==> src/rtl/bw_pkg.sv <==
// Shared types and defaults for the grayscale-to-B/W frame controller.
// Optional inverted-polarity output is enabled by the BW_INVERT_EN macro.
package bw_pkg;

    typedef enum logic [2:0] {
        IDLE,
        RD,
        LAT,
        OUT,
        DONE
    } bw_state_t;

    localparam int BW_PIX_W  = 8;
    localparam int BW_IMG_W  = 128;
    localparam int BW_IMG_H  = 128;
    localparam int BW_ADDR_W = 14;

    localparam logic [BW_PIX_W-1:0] BW_WHITE = 8'hFF;
    localparam logic [BW_PIX_W-1:0] BW_BLACK = 8'h00;

    // Counter width that stays at least one bit for a dimension of size 1.
    function automatic int bw_cnt_w(input int n);
        return (n > 1) ? $clog2(n) : 1;
    endfunction

endpackage

==> src/rtl/bw_frame_ctrl_if.sv <==
// Pixel-memory read port plus the thresholded pixel stream, as seen by bw_frame_ctrl.
interface bw_frame_ctrl_if
    import bw_pkg::*;
#(
    parameter int PIX_W  = BW_PIX_W,
    parameter int ADDR_W = BW_ADDR_W
) ();

    logic [ADDR_W-1:0] mem_addr;
    logic              mem_re;
    logic [PIX_W-1:0]  mem_rdata;

    logic              pix_valid;
    logic              pix_ready;
    logic [PIX_W-1:0]  pix_data;
    logic              pix_eol;
    logic              pix_last;

    modport master (
        output mem_addr, mem_re,
        input  mem_rdata,
        output pix_valid, pix_data, pix_eol, pix_last,
        input  pix_ready
    );

    modport slave (
        input  mem_addr, mem_re,
        output mem_rdata,
        input  pix_valid, pix_data, pix_eol, pix_last,
        output pix_ready
    );

endinterface

==> src/rtl/bw_addr_gen.sv <==
// Raster-order row/col counters producing the linear pixel address and line/frame flags.
module bw_addr_gen
    import bw_pkg::*;
#(
    parameter int IMG_W  = BW_IMG_W,
    parameter int IMG_H  = BW_IMG_H,
    parameter int ADDR_W = BW_ADDR_W
) (
    input  logic              clk_i,
    input  logic              rst_ni,
    input  logic              clr_i,
    input  logic              adv_i,
    output logic [ADDR_W-1:0] addr_o,
    output logic              eol_o,
    output logic              last_o
);

    localparam int COL_W = bw_cnt_w(IMG_W);
    localparam int ROW_W = bw_cnt_w(IMG_H);
    localparam logic [COL_W-1:0] COL_MAX = COL_W'(IMG_W - 1);
    localparam logic [ROW_W-1:0] ROW_MAX = ROW_W'(IMG_H - 1);

    logic [COL_W-1:0]  col_q;
    logic [ROW_W-1:0]  row_q;
    logic [ADDR_W-1:0] addr_q;

    // In raster order row*IMG_W+col simply counts up, so a running address avoids a multiplier.
    // NOTE: reset is sampled on the clock edge here, so it shares the same path as clr_i.
    always_ff @(posedge clk_i) begin
        if (!rst_ni || clr_i) begin
            col_q  <= '0;
            row_q  <= '0;
            addr_q <= '0;
        end else if (adv_i) begin
            addr_q <= addr_q + 1'b1;
            if (eol_o) begin
                col_q <= '0;
                row_q <= row_q + 1'b1;
            end else begin
                col_q <= col_q + 1'b1;
            end
        end
    end

    assign addr_o = addr_q;
    assign eol_o  = (col_q == COL_MAX);
    assign last_o = eol_o && (row_q == ROW_MAX);

endmodule

==> src/rtl/bw_frame_ctrl.sv <==
// Frame controller: reads a whole frame in raster order, thresholds each pixel, streams it out.
// Define BW_INVERT_EN to add invert_i, which flips the output polarity for a frame.
module bw_frame_ctrl
    import bw_pkg::*;
#(
    parameter int IMG_W  = BW_IMG_W,
    parameter int IMG_H  = BW_IMG_H,
    parameter int PIX_W  = BW_PIX_W,
    parameter int ADDR_W = BW_ADDR_W
) (
    input  logic             clk_i,
    input  logic             rst_ni,
    input  logic             start_i,
    input  logic             abort_i,
    input  logic [PIX_W-1:0] threshold_i,
`ifdef BW_INVERT_EN
    input  logic             invert_i,
`endif
    output logic             busy_o,
    output logic             done_o,
    bw_frame_ctrl_if.master  bus
);

    bw_state_t         state_q, state_d;
    logic [PIX_W-1:0]  thr_q;
    logic              inv_q;
    logic              load, adv, hs, abort_act;
    logic [ADDR_W-1:0] gen_addr;
    logic              gen_eol, gen_last;
    logic              pix_valid_q, pix_eol_q, pix_last_q;
    logic [PIX_W-1:0]  pix_data_q;

    bw_addr_gen #(
        .IMG_W  (IMG_W),
        .IMG_H  (IMG_H),
        .ADDR_W (ADDR_W)
    ) u_addr_gen (
        .clk_i  (clk_i),
        .rst_ni (rst_ni),
        .clr_i  (load),
        .adv_i  (adv),
        .addr_o (gen_addr),
        .eol_o  (gen_eol),
        .last_o (gen_last)
    );

    assign hs        = pix_valid_q && bus.pix_ready;
    assign abort_act = abort_i && (state_q != IDLE);

    // NOTE: every signal written here gets a default first so no path can infer a latch.
    always_comb begin
        state_d = state_q;
        load    = 1'b0;
        adv     = 1'b0;
        unique case (state_q)
            IDLE: if (start_i) begin
                load    = 1'b1;
                state_d = RD;
            end
            RD:   state_d = LAT;
            LAT:  state_d = OUT;
            OUT:  if (hs) begin
                if (gen_last) begin
                    state_d = DONE;
                end else begin
                    adv     = 1'b1;
                    state_d = RD;
                end
            end
            DONE: state_d = IDLE;
            default: state_d = IDLE;
        endcase
        // Abort outranks the handshake and freezes the counters where they are.
        if (abort_act) begin
            state_d = IDLE;
            adv     = 1'b0;
        end
    end

    always_ff @(posedge clk_i) begin
        if (!rst_ni) begin
            state_q <= IDLE;
            thr_q   <= '0;
        end else begin
            state_q <= state_d;
            if (load) thr_q <= threshold_i;
        end
    end

`ifdef BW_INVERT_EN
    always_ff @(posedge clk_i) begin
        if (!rst_ni)   inv_q <= 1'b0;
        else if (load) inv_q <= invert_i;
    end
`else
    assign inv_q = 1'b0;
`endif

    // Memory data is registered in the RAM, so it is present during LAT and sampled at its end.
    always_ff @(posedge clk_i) begin
        if (!rst_ni || abort_act) begin
            pix_valid_q <= 1'b0;
            pix_data_q  <= '0;
            pix_eol_q   <= 1'b0;
            pix_last_q  <= 1'b0;
        end else if (state_q == LAT) begin
            pix_valid_q <= 1'b1;
            pix_data_q  <= ((bus.mem_rdata >= thr_q) ^ inv_q) ? {PIX_W{1'b1}} : '0;
            pix_eol_q   <= gen_eol;
            pix_last_q  <= gen_last;
        end else if (hs) begin
            pix_valid_q <= 1'b0;
            pix_eol_q   <= 1'b0;
            pix_last_q  <= 1'b0;
        end
    end

    assign busy_o        = (state_q != IDLE);
    assign done_o        = (state_q == DONE);
    assign bus.mem_re    = (state_q == RD);
    assign bus.mem_addr  = (state_q == RD) ? gen_addr : '0;
    assign bus.pix_valid = pix_valid_q;
    assign bus.pix_data  = pix_data_q;
    assign bus.pix_eol   = pix_eol_q;
    assign bus.pix_last  = pix_last_q;

endmodule

==> src/flat_wrapper.sv <==
// flat-port wrapper written by rule: the top's interface ports become plain ports
module bw_frame_ctrl_flat import bw_pkg::*;
#(
    parameter int IMG_W  = BW_IMG_W,
    parameter int IMG_H  = BW_IMG_H,
    parameter int PIX_W  = BW_PIX_W,
    parameter int ADDR_W = BW_ADDR_W
)
  (clk_i, rst_ni, start_i, abort_i, threshold_i, busy_o, done_o, bus_mem_addr, bus_mem_re, bus_mem_rdata, bus_pix_valid, bus_pix_data, bus_pix_eol, bus_pix_last, bus_pix_ready);
  bw_frame_ctrl_if #(.PIX_W(PIX_W), .ADDR_W(ADDR_W)) bus_i ();
  input  logic clk_i;
  input  logic rst_ni;
  input  logic start_i;
  input  logic abort_i;
  input  logic [PIX_W-1:0] threshold_i;
  output logic busy_o;
  output logic done_o;
  output wire logic [$bits(bus_i.mem_addr)-1:0] bus_mem_addr;
  output wire logic [$bits(bus_i.mem_re)-1:0] bus_mem_re;
  input wire logic [$bits(bus_i.mem_rdata)-1:0] bus_mem_rdata;
  output wire logic [$bits(bus_i.pix_valid)-1:0] bus_pix_valid;
  output wire logic [$bits(bus_i.pix_data)-1:0] bus_pix_data;
  output wire logic [$bits(bus_i.pix_eol)-1:0] bus_pix_eol;
  output wire logic [$bits(bus_i.pix_last)-1:0] bus_pix_last;
  input wire logic [$bits(bus_i.pix_ready)-1:0] bus_pix_ready;
  assign bus_mem_addr = bus_i.mem_addr;
  assign bus_mem_re = bus_i.mem_re;
  assign bus_i.mem_rdata = bus_mem_rdata;
  assign bus_pix_valid = bus_i.pix_valid;
  assign bus_pix_data = bus_i.pix_data;
  assign bus_pix_eol = bus_i.pix_eol;
  assign bus_pix_last = bus_i.pix_last;
  assign bus_i.pix_ready = bus_pix_ready;
  bw_frame_ctrl #(.IMG_W(IMG_W), .IMG_H(IMG_H), .PIX_W(PIX_W), .ADDR_W(ADDR_W)) u_core (.clk_i(clk_i), .rst_ni(rst_ni), .start_i(start_i), .abort_i(abort_i), .threshold_i(threshold_i), .busy_o(busy_o), .done_o(done_o), .bus(bus_i));
endmodule
==> config.mk <==
export PLATFORM = ihp-sg13g2
export DESIGN_NAME = bw_frame_ctrl_flat
export DESIGN_NICKNAME = d
export VERILOG_FILES = /design/src/rtl/bw_pkg.sv /design/src/rtl/bw_frame_ctrl_if.sv /design/src/rtl/bw_addr_gen.sv /design/src/rtl/bw_frame_ctrl.sv /design/src/flat_wrapper.sv
export SDC_FILE = /design/constraint.sdc
export NUM_CORES = 1
export LEC_CHECK = 0
export BUFFER_PORTS_ARGS = -buffer_cell sg13g2_buf_1
export CAP_MARGIN = 20
export CELL_PAD_IN_SITES_DETAIL_PLACEMENT = 0
export CELL_PAD_IN_SITES_GLOBAL_PLACEMENT = 1
export CORE_UTILIZATION = 30
export DETAILED_ROUTE_END_ITERATION = 10
export HOLD_SLACK_MARGIN = 0.02
export PLACE_DENSITY_LB_ADDON = 0.1
export REMOVE_ABC_BUFFERS = 1
export SYNTH_ARGS = -nofsm -noshare
export SYNTH_HDL_FRONTEND = slang
export SYNTH_SLANG_ARGS = --single-unit
==> constraint.sdc <==
create_clock -name clk_i -period 2.83 [get_ports clk_i]
set_clock_uncertainty 0.15 [all_clocks]
set_input_delay 0.4245 -clock clk_i [delete_from_list [all_inputs] [get_ports clk_i]]
set_output_delay 0.4245 -clock clk_i [all_outputs]
set_load 0.01 [all_outputs]
# Yosys cells after proc, flatten, opt, wreduce, memory -nomap -nowiden
# Index checks and enable logic that the tools add are counted.
# word_totals
reg_bits	50
latchBits	0
mem_bits_rw	0
rom_bits	0
inputBits	21
output_inout_bits	28
word_cells	51
memories	0
# op_classes
addsub	3
multipliers	0
div	0
magnitude_cmp	1
eq_ne	8
shift	0
n_mux	17
bitwise	1
n_reduce_logical	12
# op_table
op	count
$add 14x1->14 const B	1
$add 7x1->7 const B	2
$eq 7x7->1 const B	2
$mux 14	1
$pmux 3 s4	1
$mux 1	10
$mux 3	3
$ge 8x8->1	1
$mux 8	1
$mux 7	1
$eq 3x2->1 const B	2
$reduce_and 2->1	2
$eq 3x1->1 const B	1
$eq 3x3->1 const B	1
$logic_and 1x1->1	3
$logic_not 3->1	1
$reduce_bool 3->1	1
$logic_or 1x1->1	2
$ne 2x1->1 const B	1
$ne 2x2->1 const B	1
$reduce_bool 2->1	1
$reduce_or 2->1	1
$logic_not 1->1	1
$not 1->1	1

# Longest topological paths before layout
# depth
ltp_word	7
ltp_mapped	6
mapped_depth_nobuf	5

# Modules after synthesis
# From an unflattened synthesis, not the netlist that was laid out.
# hier_totals
cells_unflattened	276
hier_area_um2	4468.8
# by_module_without_submodules
module	n_inst	cells_each	area_each_um2	seq_area_each_um2
bw_addr_gen	1	159	2747.0	1371.7
bw_frame_ctrl	1	117	1721.8	734.8

# Worst setup path before layout
# OpenSTA, ideal clock, no wires.
# synth_timing
path_type	input -> register
startpoint	in bus_pix_ready
endpoint	reg u_core.u_addr_gen.row_q[5]
setup_time_ps	126
arrival_time_ps	1247
required_ps	2554
slack_ps	1307
path_stages	5
path_buffers	0
cell_sequence	nand4_1 > nor4_2 > and3_1 > and3_1 > nor3_1
# synth_between
elab_chain_cells	5
# synth_rtl
element	line	rtl
start: declaration	flat_wrapper.sv:25	input wire logic [$bits(bus_i.pix_ready)-1:0] bus_pix_ready;
$logic_and 1x1->1	bw_frame_ctrl.sv:47	assign hs = pix_valid_q && bus.pix_ready;
$mux 1	bw_frame_ctrl.sv:62	OUT: if (hs) begin
$mux 1	bw_frame_ctrl.sv:55	unique case (state_q)
$mux 1	bw_frame_ctrl.sv:74	if (abort_act) begin
$reduce_and 2->1 (no source line)	--	
end signal: assignment	bw_addr_gen.sv:38	row_q <= row_q + 1'b1;
end: declaration	bw_addr_gen.sv:24	logic [ROW_W-1:0] row_q;
# Every way passes these cells.
# A chain may end at the register's enable or synchronous reset.

# Final worst setup path
# layout_timing
startpoint	reg u_core.state_q[0]
endpoint	out bus_mem_addr[0]
# layout_between
elab_chain_cells	2
# layout_rtl
element	line	rtl
start: declaration	bw_frame_ctrl.sv:24	bw_state_t state_q, state_d;
start signal: assignment	bw_frame_ctrl.sv:85	state_q <= state_d;
$eq 3x1->1	bw_frame_ctrl.sv:121	assign bus.mem_addr = (state_q == RD) ? gen_addr : '0;
$mux 14	bw_frame_ctrl.sv:121	
end: declaration	flat_wrapper.sv:18	output wire logic [$bits(bus_i.mem_addr)-1:0] bus_mem_addr;
# Every way passes these cells.

==> results.toml <==
[timing]
drv_slew = 0
fmax_mhz = 512.8
tightest_slew_ns = 0.4413
finalHoldViolCount = 0
timing.final.crit_share_pct = 68.90
fin_ws_ns = 0.8801
setup_viol = 0
tns_ns = 0
timing.max_slew.rel_slack_pct = 82.40
rsz0062_at_grt = "false"
post-route-min-period_ns = 1.950
drv_fanout = 0

[setup_path]
regToRegEndpoint = "u_core.u_addr_gen.row_q[5]$_SDFFE_PP0P_"
crit_fanout = 8
required_ns = 2.26
slowest_stage = "nor3_1"
reg2reg_slack_ns = 1.26
worstRegToRegCells = 5
start_kind = "flop"
crit_type = "flop to output pin"
r2r_start = "u_core.state_q[1]$_SDFFE_PP0P_"
cpPeakStageDelay_ns = 0.38
cp_common_cell = "buf_1"
cp-end-kind = "output pin"
cp.arrival_ns = 1.38
path_cells = "inv_1 -> nor3_1 -> buf_1 -> and2_1 -> buf_1"

[clock_network]
cts_max_level = 3
clk_latency_ns = 0.23
cts_resized = 0
cts-root-buf = "buf_4"
post-cts-setup-buffer-count = 0
cts_tree = "built"
cts.clk_slew.worst_paths_ns = 0.05
clk_path_buf_depth = 2
cts_sinks = 43
holdBufCountCts = 0
cts_buffers = 9

[status]
outcome = "finished, final reports clean"

[hold_path]
hold_depth = 2
hold_path_class = "flop to flop"
hp-start = "u_core.u_addr_gen.row_q[6]$_SDFFE_PP0P_"
hold_end = "u_core.u_addr_gen.row_q[6]$_SDFFE_PP0P_"

[logic_synthesis]
syn_area_per_cell_um2 = 16.45
yosysUniqueCellTypes = 27
seq_area_frac_synth_pct = 49.64
synthCells = 258
ys_ff_latch = 43
yosysWarnings = 1
syn-cell-area_um2 = 4244

[placed_design]
numPortBuffers = 48
dp_slack_ns = 1.033
place_hpwl_um = 6190
placedInstanceArea_um2 = 4852
routabilityCongestion = 0.4951

[finish]
stdcell_area_um2 = 5010
syn_to_final_growth_pct = 18.04
drive_gt1_share_pct = 3.371
antennaDiodeCount = 0
fin_nets = 374

[power_and_ir_drop]
power_density_nw_per_um2 = 244.2
p_leak_nw = 560.2
peakVddDrop_uv = 3164

[detailed_routing]
drtPass1Iterations = 4
drt_iter0_drc = 57
wl_per_cell_um = 22.42
drcViolationCount = 0
wl_metal3_um = 3721
viasPerCell = 5.169
wl_um = 7983
top_layer_used = "Metal4"
num_vias = 1840
metal4_length_um = 18
metal2Wirelength_um = 4244
ant_nets = 0

[global_route]
grt_pass1_wl_um = 13080
grt_max_degree = 9
grt_pass1_vias = 2009
grt-ovfl-total = 0
antenna_found_initial = 0
track_usage_pct = 4.903

[floorplanning]
core_um2 = 13890
initial_core_util_pct = 30.55
die_x_um = 153.9
rows = 31
die_y_um = 153.9
n_tap_cell = 0
die_area_um2 = 23700
io_pins = 49

[flow_run]
drv_cap = 0
## critical path: cells and delay by family (launching register included)
family / cells / cell delay [ns]
and+or+nand+nor: 2 / 0.51
DFF: 1 / 0.22
buffers and inverters: 3 / 0.42
## registers in the layout (all words and copies together) (netlist names)
register / cells
u_core.u_addr_gen.addr_o: 14
u_core.bus.pix_last: 1
u_core.u_addr_gen.col_q: 7
u_core.state_q: 3
u_core.thr_q: 8
u_core.bus.pix_valid: 1
u_core.bus.pix_data: 1
u_core.bus.pix_eol: 1
u_core.u_addr_gen.row_q: 7
## how the worst max path moves through the flow
stage / start / endpoint / slack [ns] / cells after the start
2_1_floorplan: bus_pix_ready / u_core.u_addr_gen.row_q[5]$_SDFFE_PP0P_ / 1.29 / 5
3_3_place_gp: bus_pix_ready / u_core.u_addr_gen.row_q[5]$_SDFFE_PP0P_ / 1.05 / 6
3_5_place_dp: bus_pix_ready / u_core.u_addr_gen.row_q[5]$_SDFFE_PP0P_ / 1.03 / 6
4_1_cts: u_core.state_q[0]$_SDFFE_PP0P_ / bus_mem_addr[0] / 0.80 / 5
5_1_grt: u_core.state_q[0]$_SDFFE_PP0P_ / bus_mem_addr[5] / 0.62 / 5
6_report: u_core.state_q[0]$_SDFFE_PP0P_ / bus_mem_addr[0] / 0.88 / 5
## kinds of logic after synthesis
group	Yosys count	share of synthesized area, %
XOR/XNOR	24	8.209
buffers and inverters	25	3.891
flip-flops	43	49.64
multiplexers	8	3.420
AND/OR/NAND/NOR	141	30.83
other	1	0.1710
AO/OA/AOI/OAI	16	3.847
## layer usage
| metal | up-vias | track usage (%) |
|---|---|---|
| Metal1 | 1055 | - |
| Metal4 | 0 | 0 |
| Metal5 | - | 0 |
| Metal3 | 4 | 7.886 |
| Metal2 | 781 | 12.23 |
## cell usage in the layout (no fill, tap or decap)
cell | netlist | final
nor2_1 | 35 | 35
nand4_1 | 12 | 12
xnor2_1 | 9 | 9
buf_1 | 14 | 57
nand2_1 | 8 | 8
xor2_1 | 15 | 15
a21oi_1 | 6 | 6
a22oi_1 | 1 | 1
inv_1 | 10 | 15
a221oi_1 | 3 | 3
nor3_1 | 12 | 12
dfrbpq_1 | 43 | 43
nor2b_1 | 7 | 7
nor4_2 | 2 | 2
or3_1 | 1 | 1
nor4_1 | 3 | 3
and2_1 | 26 | 26
or2_1 | 2 | 2
mux2_1 | 8 | 8
nand3_1 | 14 | 14
o21ai_1 | 6 | 6
buf_4 | 0 | 9
tiehi | 1 | 43
and3_1 | 6 | 6
nor2_2 | 1 | 1
nand2b_1 | 7 | 7
and4_1 | 5 | 5
## metrics by stage
stage / hold WS, ns / total power [mW] / std cells / utilization [%]
floorplan: 0.1206 / 0.9232 / 285 / -
global placement: 0.1414 / 0.9671 / 342 / 34.92
detailed placement: 0.1410 / 0.9669 / 342 / 34.92
CTS: 0.1543 / 1.240 / 356 / 36.06
global route: 0.1807 / 1.280 / 356 / 36.06
finish: 0.1497 / 1.223 / 356 / 36.06
## cells in the mapped netlist
| cell type | n | area (um^2) |
|---|---|---|
| or3_1 | 1 | 12.70 |
| nor4_1 | 3 | 32.66 |
| a221oi_1 | 3 | 43.55 |
| nand3_1 | 14 | 127.0 |
| nand4_1 | 12 | 130.6 |
| nand2_1 | 8 | 58.06 |
| buf_1 | 14 | 101.6 |
| nor2_1 | 35 | 254.0 |
| a21oi_1 | 6 | 54.43 |
| and3_1 | 6 | 76.20 |
| buf_2 | 1 | 9.072 |
| mux2_1 | 8 | 145.2 |
| nor2b_1 | 7 | 63.50 |
| xnor2_1 | 9 | 130.6 |
| xor2_1 | 15 | 217.7 |
| nor3_1 | 12 | 108.9 |
| nand2b_1 | 7 | 63.50 |
| tiehi | 1 | 7.258 |
| inv_1 | 10 | 54.43 |
| o21ai_1 | 6 | 54.43 |
| nor2_2 | 1 | 10.89 |
| or2_1 | 2 | 18.14 |
| nor4_2 | 2 | 43.55 |
| and2_1 | 26 | 235.9 |
| dfrbpq_1 | 43 | 2107 |
| and4_1 | 5 | 72.58 |
| a22oi_1 | 1 | 10.85 |
## layout make-up
type,instances,area (um^2)
fillers,939,8883
flip-flops and latches,43,2107
multi-input cells,189,1965
repair buffers,57,413.7
tie cells,43,312.1
clock buffers,9,130.6
inverters,10,54.43
clock inverters,5,27.22
## where the power goes
part | internal, mW | switching (mW)
Sequential | 0.841 | 0.00899
Clock | 0.122 | 0.147
Combinational | 0.0426 | 0.0614
Total | 1.01 | 0.217
No activity file was read; power rests on OpenSTA's default activity.
